## config.mk

```make
export PLATFORM = ihp-sg13g2
export DESIGN_NAME = load_store_unit
export DESIGN_NICKNAME = d
export VERILOG_FILES = /design/src/rtl/load_store_unit_pkg.sv /design/src/rtl/lsu_lane_align.sv /design/src/rtl/load_store_unit.sv
export SDC_FILE = /design/constraint.sdc
export NUM_CORES = 1
export LEC_CHECK = 0
export BUFFER_PORTS_ARGS = -buffer_cell sg13g2_buf_2
export CAP_MARGIN = 20
export CORE_MARGIN = 25
export CORE_UTILIZATION = 35
export CTS_CLUSTER_SIZE = 7
export DETAILED_ROUTE_END_ITERATION = 12
export GPL_ROUTABILITY_DRIVEN = 1
export PLACE_DENSITY = 0.56
export SYNTH_ARGS = -nofsm -noshare
export SYNTH_HDL_FRONTEND = slang
export SYNTH_SLANG_ARGS = --single-unit
```

## constraint.sdc

```tcl
create_clock -name clk -period 1.3 [get_ports clk]
set_input_delay 0.065 -clock clk [delete_from_list [all_inputs] [get_ports clk]]
set_output_delay 0.065 -clock clk [all_outputs]
set_load 0.05 [all_outputs]
```

## src/rtl/load_store_unit_pkg.sv

```systemverilog
// Shared definitions for the load/store unit: access size codes, FSM state
// encoding and the alignment legality helper.
package load_store_unit_pkg;

    localparam logic [1:0] SZ_BYTE = 2'b00;
    localparam logic [1:0] SZ_HALF = 2'b01;
    localparam logic [1:0] SZ_WORD = 2'b10;

    typedef enum logic [1:0] {
        StIdle = 2'b00,
        StRd   = 2'b01,
        StWr   = 2'b10,
        StResp = 2'b11
    } lsu_state_e;

    // True when the size code is illegal or the low address bits break natural alignment.
    function automatic logic access_illegal(input logic [1:0] size, input logic [1:0] lo);
        logic bad;
        case (size)
            SZ_BYTE: bad = 1'b0;
            SZ_HALF: bad = lo[0];
            SZ_WORD: bad = (lo != 2'b00);
            default: bad = 1'b1;
        endcase
        return bad;
    endfunction

endpackage

```

## src/rtl/lsu_lane_align.sv

```systemverilog
// Combinational lane handling shared by loads and sub-word stores: extracts and
// extends the addressed byte/halfword of a memory word, and merges store data
// into the addressed lane of that same word.
module lsu_lane_align
    import load_store_unit_pkg::*;
(
    input  logic [31:0] word_i,
    input  logic [1:0]  lane_i,
    input  logic [1:0]  size_i,
    input  logic        unsigned_i,
    input  logic [31:0] wdata_i,
    output logic [31:0] load_o,
    output logic [31:0] merge_o
);

    logic [7:0]  byte_sel;
    logic [15:0] half_sel;

    // Pick the addressed lane and extend it to a full word.
    always_comb begin
        byte_sel = 8'h00;
        unique case (lane_i)
            2'd0: byte_sel = word_i[7:0];
            2'd1: byte_sel = word_i[15:8];
            2'd2: byte_sel = word_i[23:16];
            2'd3: byte_sel = word_i[31:24];
        endcase
        half_sel = lane_i[1] ? word_i[31:16] : word_i[15:0];
        case (size_i)
            SZ_BYTE: load_o = {{24{~unsigned_i & byte_sel[7]}}, byte_sel};
            SZ_HALF: load_o = {{16{~unsigned_i & half_sel[15]}}, half_sel};
            default: load_o = word_i;
        endcase
    end

    // Replace only the addressed lane, keeping every other bit of the word.
    always_comb begin
        merge_o = word_i;
        case (size_i)
            SZ_BYTE: begin
                unique case (lane_i)
                    2'd0: merge_o[7:0]   = wdata_i[7:0];
                    2'd1: merge_o[15:8]  = wdata_i[7:0];
                    2'd2: merge_o[23:16] = wdata_i[7:0];
                    2'd3: merge_o[31:24] = wdata_i[7:0];
                endcase
            end
            SZ_HALF: begin
                if (lane_i[1]) merge_o[31:16] = wdata_i[15:0];
                else           merge_o[15:0]  = wdata_i[15:0];
            end
            default: merge_o = wdata_i;
        endcase
    end

endmodule

```

## src/rtl/load_store_unit.sv

```systemverilog
// Single-outstanding load/store unit between a CPU request port and a
// word-wide data memory. Sub-word stores are done as read-modify-write.
module load_store_unit
    import load_store_unit_pkg::*;
#(
    parameter int unsigned MEM_WORDS = 1024
) (
    input  logic        clk,
    input  logic        rst_n,
    input  logic        req_valid,
    output logic        req_ready,
    input  logic        req_write,
    input  logic [1:0]  req_size,
    input  logic        req_unsigned,
    input  logic [31:0] req_addr,
    input  logic [31:0] req_wdata,
    output logic        resp_valid,
    output logic [31:0] resp_rdata,
    output logic        resp_err,
    output logic [31:0] mem_addr,
    output logic [31:0] mem_wdata,
    output logic        mem_write,
    output logic        mem_read,
    input  logic [31:0] mem_rdata
);

    // 33 bits so the limit cannot wrap for the largest legal depth.
    localparam logic [32:0] AddrLimit = 33'(MEM_WORDS) << 2;

    lsu_state_e  state_q, state_d;
    logic [31:0] addr_q, wdata_q, rword_q;
    logic [1:0]  size_q;
    logic        uns_q, write_q, err_q;
    logic        req_err, accept;
    logic [31:0] load_word, merge_word;

    assign accept  = req_valid && (state_q == StIdle);
    assign req_err = access_illegal(req_size, req_addr[1:0]) || ({1'b0, req_addr} >= AddrLimit);

    // State register, request capture at accept, memory word capture at the end of RD.
    always_ff @(posedge clk or negedge rst_n) begin
        if (!rst_n) begin
            state_q <= StIdle;
            addr_q  <= '0;
            wdata_q <= '0;
            size_q  <= '0;
            uns_q   <= 1'b0;
            write_q <= 1'b0;
            err_q   <= 1'b0;
            rword_q <= '0;
        end else begin
            state_q <= state_d;
            if (accept) begin
                addr_q  <= req_addr;
                wdata_q <= req_wdata;
                size_q  <= req_size;
                uns_q   <= req_unsigned;
                write_q <= req_write;
                err_q   <= req_err;
            end
            if (state_q == StRd) begin
                rword_q <= mem_rdata;
            end
        end
    end

    lsu_lane_align u_lane_align (
        .word_i     (rword_q),
        .lane_i     (addr_q[1:0]),
        .size_i     (size_q),
        .unsigned_i (uns_q),
        .wdata_i    (wdata_q),
        .load_o     (load_word),
        .merge_o    (merge_word)
    );

    assign mem_addr  = {2'b00, addr_q[31:2]};
    assign mem_wdata = (size_q == SZ_WORD) ? wdata_q : merge_word;

    // Next-state and strobe/response decode; strobes come straight from state so
    // an asynchronous reset removes them at once.
    always_comb begin
        state_d    = state_q;
        req_ready  = 1'b0;
        mem_read   = 1'b0;
        mem_write  = 1'b0;
        resp_valid = 1'b0;
        resp_err   = 1'b0;
        resp_rdata = '0;
        unique case (state_q)
            StIdle: begin
                req_ready = 1'b1;
                if (req_valid) begin
                    if (req_err)                    state_d = StResp;
                    else if (!req_write)            state_d = StRd;
                    else if (req_size == SZ_WORD)   state_d = StWr;
                    else                            state_d = StRd;
                end
            end
            StRd: begin
                mem_read = 1'b1;
                state_d  = write_q ? StWr : StResp;
            end
            StWr: begin
                mem_write = 1'b1;
                state_d   = StResp;
            end
            StResp: begin
                resp_valid = 1'b1;
                resp_err   = err_q;
                resp_rdata = (!err_q && !write_q) ? load_word : '0;
                state_d    = StIdle;
            end
            default: state_d = StIdle;
        endcase
    end

endmodule
```

==> summary.md, run 1 <==
| Metric | Value |
|---|---|
| Most common cell in the netlist | `mux2_1` |
| Crit path kind | `reg -> out` |
| Via count of the first global-routing pass | `about 5.6k` |
| Min Tclk post-route | `1.40 ns` |
| Clk buf depth | `2` |
| DRC viols | `0` |
| Power per cell area | `roughly 1400 nW/um2` |
| Pins over their fanout limit | `1` |
| GR Overflow Total | `0` |
| Status | `finished, violations left` |
| Post-synth top cells | `mux2_1, dfrbpq_1, buf_1` |
| Synth area leaders | `dfrbpq_1, mux2_1, buf_1` |
| Int Power | `13.4 mW` |
| Worst-path clk slew | `0.03 ns` |
| Fmax | `712 MHz` |
| 1st-pass router iterations | `4` |
| Rows | `44` |
| Sw Share | `0.368` |
| Clock Tree Root | `buf_8` |
| Final nets | `966` |
| Clock latency on the worst-skew pair | `approximately 0.30 ns` |
| Clk pwr share | `0.132` |
| Fraction of layout cells with a size suffix above 1 | `0.366` |
| Via count | `5182` |
| Worst slew pin tran | `approximately 0.24 ns` |
| Antenna violations before repair | `0` |
| Max Clock Skew | `0.00467 ns` |
| Final wirelength | `31000 um` |
| Die height | `roughly 220 um` |
| Metal4 WL | `about 720 um` |
| Mean Syn Cell Area | `19.6 um2` |
| Global-route wire length before repair | `44900 um` |
| Max Cap Violations | `0` |
| Failing checks | `max-fanout violations, negative setup slack` |
| IO Pins | `204` |
| Synth Flop Type | `dfrbpq_1` |
| GPL Wtd Cong | `0.592` |
| Unrepaired setup endpoints after global routing | `true` |
| Port Buffer Count | `201` |
| Final Util | `0.560` |
| Slew HR | `0.903` |
| Synthesized flop and latch total | `103` |
| Routed wl Metal3 | `13900 um` |
| Syn Std Cell Area | `about 10000 um2` |
| CTS tree | `built` |
| Tcrit/Tclk final | `1.08` |
| Slew Viols, Final | `0` |
| Final setup fails | `60` |
| Diode count | `0` |
| VDD IR max | `between 20 and 25 mV` |
| Core Area | `27900 um2` |
| Post-Synthesis Cells | `507` |
| Synthesis-to-finish area growth | `57.1%` |
| DRT antenna net count | `0` |
| GRT Util Overall | `0.0856` |
| Tapcell count | `0` |
| Distinct cell type count after synthesis | `30` |
| Largest net degree at the start of global routing | `17` |
| Hold/Removal Path Class | `reg -> reg` |
| Initial Util | `0.356` |
| Final Worst Setup Slack | `-0.104 ns` |
| NetSw | `a little under 8 mW` |
| Post-synth top area share | `0.507` |
| Static Leakage | `between 900 and 1000 nW` |
| Synth warnings | `1` |
| CP required | `1.24 ns` |
| Critical Path AT | `1.34 ns` |
| H-tree depth reported by CTS | `4` |
| Startpoint Class | `flip-flop` |
| Hold Vio Cnt, Final | `0` |
| Synth area leader | `dfrbpq_1` |
| Die width | `219 um` |
| Critical path endpoint category | `output port` |
| Num CTS Buffers | `17` |
| Clock sinks | `approximately 100` |
| Die Area | `around 48000 um2` |
| Seq pwr share | `0.351` |
| Crit path max fanout | `8` |
| Average wire per standard cell | `35.6 um` |
| Post-route Metal2 wirelength | `16400 um` |
| Initial DRC Count | `between 300 and 400` |
| Gate power share | `0.517` |
| Sequential cell area fraction in the yosys report | `0.507` |
| Final HPWL DP | `24000 um` |
| Setup TNS | `-3.10 ns` |
| Vias per inst | `about 6.0` |
| Tot Pwr | `21.3 mW` |
-- worst max-delay path: stages, from the launching register on --
cell and delay, ns:
dfrbpq_2 0.20, buf_2 0.09, nor2b_2 0.11, nor3_1 0.05
nor4_2 0.15, buf_2 0.14, buf_8 0.09, a21o_1 0.10
buf_8 0.10
-- flip-flops by register name (all words and copies together) (netlist names) --
| name | count |
|---|---|
| state_q | 2 |
| uns_q | 1 |
| write_q | 1 |
| size_q | 2 |
| addr_q | 32 |
| rword_q | 32 |
| wdata_q | 32 |
| err_q | 1 |
-- placed cells by master, fill, tap and decap left out, drive strengths merged --
cell / netlist / routed
a22oi: 24 / 24
a21oi: 22 / 22
nor2: 6 / 6
and2: 4 / 4
nor3: 12 / 12
or3: 1 / 1
a221oi: 4 / 4
buf: 68 / 319
or2: 3 / 3
inv: 13 / 22
nand2: 42 / 42
nand3: 1 / 1
mux4: 1 / 1
nand3b: 9 / 9
nor4: 6 / 6
dfrbpq: 103 / 103
a21o: 22 / 22
tielo: 1 / 2
mux2: 128 / 128
o21ai: 25 / 25
nand2b: 7 / 7
nor2b: 5 / 5
dlygate4sd3: 0 / 102
-- final timing paths --
path                                  start             end  slack [ns]  cells after the start
worst min-delay path                  err_q           err_q        0.31                      2
worst max-delay path            rword_q[15]  resp_rdata[29]       -0.10                      8
worst max register to register   state_q[0]      addr_q[18]        0.09                      6
min in group asynchronous             rst_n      wdata_q[7]        0.38                      2
worst min register to register        err_q           err_q        0.31                      2
max in group asynchronous             rst_n     rword_q[20]        0.46                      4
-- cells by family (layout without fill, tap and decap cells) --
kind of cell,Yosys count,count (layout),share of synthesized area
mux,129,129,0.237
flops,103,103,0.507
compound gates,97,97,0.103
simple gates,96,96,0.0862
buf+inv,81,443,0.0667
other cells,1,2,0.000729
-- final cells by class --
| class | count | area, um2 |
|---|---|---|
| multi-input cells | 322 | 4430 |
| tie cells | 2 | 14.5 |
| repair buffers | 404 | 5270 |
| fillers | 1448 | 12300 |
| inverters | 13 | 78.0 |
| flip-flops and latches | 103 | 5050 |
| clock inverters | 9 | 49.0 |
| clock buffers | 17 | 749 |
-- per-stage QoR --
step	instances	worst slack, ns	instance area, um2	hold slack, ns
2_1_floorplan	508	0.0249	10000	0.161
3_3_place_gp	722	0.0746	11900	0.234
3_5_place_dp	722	0.0250	11900	0.240
4_1_cts	867	-0.160	15400	0.280
5_1_grt	870	-0.208	15600	0.290
6_report	870	-0.104	15600	0.307
-- power groups by stage --
stage / Sequential [mW] / Clock, mW / Combinational [mW]
final: 7.46 / 2.81 / 11.0
after global routing: 7.60 / 2.98 / 11.6
after CTS: 7.45 / 2.85 / 10.4
after detailed placement: 7.44 / 0 / 8.94
after global placement: 7.43 / 0 / 8.87
after floorplan: 7.02 / 0 / 6.67
-- timing repair --
action / 4_1_cts / 5_1_grt
endpoints found under the hold margin: 103 / 0
setup buffers: 18 / 4
setup endpoints to repair: 65 / 95
resized for setup: 158 / 36
pin swaps: 22 / 22
hold buffers: 102 / 0
-- per-layer routing --
metal	track usage	part of all wire	up-vias
Metal1	-	-	2579
Metal2	0.212	0.53	2505
Metal3	0.137	0.45	98
Metal4	0.00156	0.023	0
Metal5	0	0	-
(Power assumes the default switching activity.)
==> run 2: changes to the inputs <==
--- a/config.mk
+++ b/config.mk
@@ -5,6 +5,7 @@
 export SDC_FILE = /design/constraint.sdc
 export NUM_CORES = 1
 export LEC_CHECK = 0
+export ABC_AREA = 1
 export BUFFER_PORTS_ARGS = -buffer_cell sg13g2_buf_2
 export CAP_MARGIN = 20
 export CORE_MARGIN = 25
@@ -12,7 +13,7 @@
 export CTS_CLUSTER_SIZE = 7
 export DETAILED_ROUTE_END_ITERATION = 12
 export GPL_ROUTABILITY_DRIVEN = 1
-export PLACE_DENSITY = 0.56
+export PLACE_DENSITY = 0.55
 export SYNTH_ARGS = -nofsm -noshare
 export SYNTH_HDL_FRONTEND = slang
 export SYNTH_SLANG_ARGS = --single-unit
==> summary.md, run 2 <==
| Metric | Value |
|---|---|
| Int Power | `12.5 mW (was 13.4 mW)` |
| Most common cell in the netlist | `nand2_1 (was mux2_1)` |
| Die height | `220 um (was 219 um)` |
| 1st-pass router iterations | `5 (was 4)` |
| Cell Chain, Critical Path | `inv_4 -> nand2_2 -> nor2_2 -> nand2_1 -> o21ai_1 -> nand2_1 -> nand2_2 -> buf_1 -> nor2b_1 -> nor2b_1 -> buf_8 (was buf_2 -> nor2b_2 -> nor3_1 -> nor4_2 -> buf_2 -> buf_8 -> a21o_1 -> buf_8)` |
| Synth area leader | `dfrbpq_1 (unchanged)` |
| Metal4 WL | `761 um (was 719 um)` |
| Tapcell count | `0 (unchanged)` |
| Distinct cell type count after synthesis | `24 (was 30)` |
| Slowest CP cell | `dfrbpq_2 (unchanged)` |
| Vias per inst | `5.63 (was 5.96)` |
| GR Overflow Total | `0 (unchanged)` |
| GPL Wtd Cong | `0.595 (was 0.592)` |
| Synthesis-to-finish area growth | `56.3% (was 57.1%)` |
| Max Cap Violations | `0 (unchanged)` |
| Min Tclk post-route | `1.44 ns (was 1.40 ns)` |
| Worst slew pin tran | `0.366 ns (was 0.242 ns)` |
| Initial Util | `0.360 (was 0.356)` |
| DRC viols | `0 (unchanged)` |
| Via count of the first global-routing pass | `5979 (was 5634)` |
| Slew HR | `0.854 (was 0.903)` |
| Die width | `220 um (was 219 um)` |
| Worst-path clk slew | `0.03 ns (about the same)` |
| Clock sinks | `103 (unchanged)` |
| Static Leakage | `936 nW (about the same)` |
| Clk buf depth | `2 (unchanged)` |
| Final Worst Setup Slack | `-0.142 ns (was -0.104 ns)` |
| Failing checks | `max-fanout violations, negative setup slack (unchanged)` |
| WP buf/inv | `3 (was 4)` |
| Mean Syn Cell Area | `16.2 um2 (was 19.6 um2)` |
| Layout fillers | `1488 (was 1448)` |
| Post-route Metal2 wirelength | `16100 um (was 16400 um)` |
| Gate power share | `0.497 (was 0.517)` |
| Power per cell area | `1270 nW/um2 (was 1360 nW/um2)` |
| Post-Place Cells | `836 (was 722)` |
| CP top delay family | `simple AND/OR/NAND/NOR gates (was buffers and inverters)` |
| H-tree depth reported by CTS | `4 (unchanged)` |
| Diode count | `0 (unchanged)` |
| Crit path kind | `reg -> out (unchanged)` |
| Critical Path AT | `1.38 ns (was 1.34 ns)` |
| Rows | `44 (unchanged)` |
| VDD IR max | `26.1 mV (was 20.9 mV)` |
| Largest net degree at the start of global routing | `17 (unchanged)` |
| Fraction of layout cells with a size suffix above 1 | `0.355 (was 0.366)` |
| Syn Std Cell Area | `10200 um2 (was 9960 um2)` |
| Critical path endpoint category | `output port (unchanged)` |
| GRT Util Overall | `0.0854 (was 0.0856)` |
| Final HPWL DP | `24600 um (was 24000 um)` |
| NetSw | `7.74 mW (was 7.83 mW)` |
| IO Pins | `204 (unchanged)` |
| Status | `finished, violations left (unchanged)` |
| Pins over their fanout limit | `1 (unchanged)` |
| Final Non-Filler Cells | `993 (was 870)` |
| Sw Share | `0.383 (was 0.368)` |
| Via count | `5587 (was 5182)` |
| Routed wl Metal3 | `14900 um (was 13900 um)` |
| Unrepaired setup endpoints after global routing | `true (unchanged)` |
| Hold Vio Cnt, Final | `0 (unchanged)` |
| Clock Tree Root | `buf_8 (unchanged)` |
| Final nets | `1089 (was 966)` |
| Post-synth top cells | `nand2_1, dfrbpq_1, mux2_1 (was mux2_1, dfrbpq_1, buf_1)` |
| Synth Flop Type | `dfrbpq_1 (unchanged)` |
| Post-synth top area share | `0.497 (was 0.507)` |
| Max Clock Skew | `0.00377 ns (was 0.00467 ns)` |
| Antenna violations before repair | `0 (unchanged)` |
| Synth warnings | `1 (unchanged)` |
| Global-route wire length before repair | `45400 um (was 44900 um)` |
| Average wire per standard cell | `32.0 um (was 35.6 um)` |
| Hold/Removal Path Class | `in -> async (was reg -> reg)` |
| Most frequent cells in the layout | `buf_2, dlygate4sd3_1, dfrbpq_1 (was buf_2, mux2_1, dlygate4sd3_1)` |
| DRT antenna net count | `0 (unchanged)` |
| Clk pwr share | `0.139 (was 0.132)` |
| Slew Viols, Final | `0 (unchanged)` |
| Clock latency on the worst-skew pair | `0.30 ns (about the same)` |
| Synth area leaders | `dfrbpq_1, mux2_1, nand2_1 (was dfrbpq_1, mux2_1, buf_1)` |
| CTS tree | `built (unchanged)` |
| Post-Synthesis Cells | `628 (was 507)` |
| Startpoint Class | `flip-flop (unchanged)` |
| Initial DRC Count | `317 (was 315)` |
| Crit path max fanout | `7 (was 8)` |
| Max incr delay on CP | `0.22 ns (was 0.20 ns)` |
| Final wirelength | `31700 um (was 31000 um)` |
| Tcrit/Tclk final | `1.11 (was 1.08)` |
| Final setup fails | `63 (was 60)` |
| Core Area | `28300 um2 (was 27900 um2)` |
| CP required | `1.24 ns (about the same)` |
| Num CTS Buffers | `17 (unchanged)` |
| Sequential cell area fraction in the yosys report | `0.497 (was 0.507)` |
| Fmax | `694 MHz (was 712 MHz)` |
| Port Buffer Count | `201 (unchanged)` |
| Largest registers | `addr_q x32, rword_q x32, wdata_q x32 (unchanged)` |
| Synthesized flop and latch total | `103 (unchanged)` |
| Seq pwr share | `0.364 (was 0.351)` |
| Tot Pwr | `20.2 mW (was 21.3 mW)` |
| Die Area | `48600 um2 (was 47800 um2)` |
| Commonest non-fill, non-tap cell in the layout | `buf_2 (unchanged)` |
-- run 2: changes by cell type after synthesis, moves of 20 or more --
| cell | change |
|---|---|
| inv_1 | +26 |
| nor2_1 | +35 |
| nand2_1 | +68 |
| nor2b_2 | +20 |
| mux2_1 | -57 |
| o21ai_1 | +28 |
| a21o_1 | -22 |
-- run 2: stage by stage --
step	setup TNS, ns	worst slack [ns]	cell area (um2)	hold slack (ns)	utilization
5_1_grt	-11.68	-0.271	15900	0.166	0.562
3_5_place_dp	0	0.0206	12000	0.238	0.426
3_3_place_gp	0	0.0881	12000	0.234	0.426
4_1_cts	-4.07	-0.137	15200	0.152	0.538
2_1_floorplan	-0.00556	-0.00556	10200	0.162	-
6_report	-4.81	-0.142	15900	0.161	0.562
-- run 2: what timing repair did --
action | 4_1_cts | 5_1_grt
resized for setup | 126 | 86
setup buffers | 10 | 22
endpoints found under the hold margin | 101 | 0
setup endpoints to repair | 65 | 65
gates cloned | 0 | 0
pin swaps | 9 | 25
hold buffers | 101 | 0
-- run 2: per-layer routing --
| layer | track usage | part of all wire | up-vias |
|---|---|---|---|
| Metal1 | - | - | 2878 |
| Metal4 | 0 | 0.024 | 4 |
| Metal5 | 0 | 0.0010 | - |
| Metal2 | 0.203 | 0.51 | 2586 |
| Metal3 | 0.145 | 0.47 | 119 |
-- run 2: final timing paths --
kind	startpoint	endpoint	slack, ns	cells past startpoint
max in group asynchronous	rst_n	rword_q[30]	0.82	3
min reg2reg	err_q	err_q	0.31	2
min	rst_n	addr_q[28]	0.16	2
max reg2reg	state_q[0]	wdata_q[13]	0.12	5
min in group clk	mem_rdata[21]	rword_q[21]	0.31	4
max	size_q[1]	resp_rdata[17]	-0.14	11
-- run 2: cell families after synthesis --
logic type | Yosys count | synth area share
compound gates | 118 | 0.111
buf+inv | 109 | 0.0796
flops | 103 | 0.497
mux | 71 | 0.127
other cells | 1 | 0.000714
simple gates | 226 | 0.185
-- run 2: worst reg2reg max path, stage by stage, from the launching register on --
cell	delay [ns]
dfrbpq_1	0.21
nor2_1	0.15
nand2_1	0.15
buf_2	0.17
buf_1	0.21
mux2_1	0.18
-- run 2: layout make-up --
| type | count | area, um2 | area share |
|---|---|---|---|
| clock inverter | 9 | 49.0 | 0.00308 |
| multi-input combinational | 415 | 4540 | 0.286 |
| sequential | 103 | 5050 | 0.318 |
| timing repair buffer | 405 | 5230 | 0.329 |
| tie | 2 | 14.5 | 0.000914 |
| inverter | 42 | 252 | 0.0159 |
| clock buffer | 17 | 749 | 0.0472 |
-- run 2: power by group through the flow --
| stage | clock network (mW) | registers, mW | logic [mW] |
|---|---|---|---|
| after floorplan | 0 | 6.92 | 6.00 |
| after global placement | 0 | 7.34 | 8.14 |
| after detailed placement | 0 | 7.35 | 8.19 |
| after CTS | 2.86 | 7.34 | 9.19 |
| after global routing | 2.97 | 7.51 | 10.7 |
| final | 2.81 | 7.35 | 10.0 |
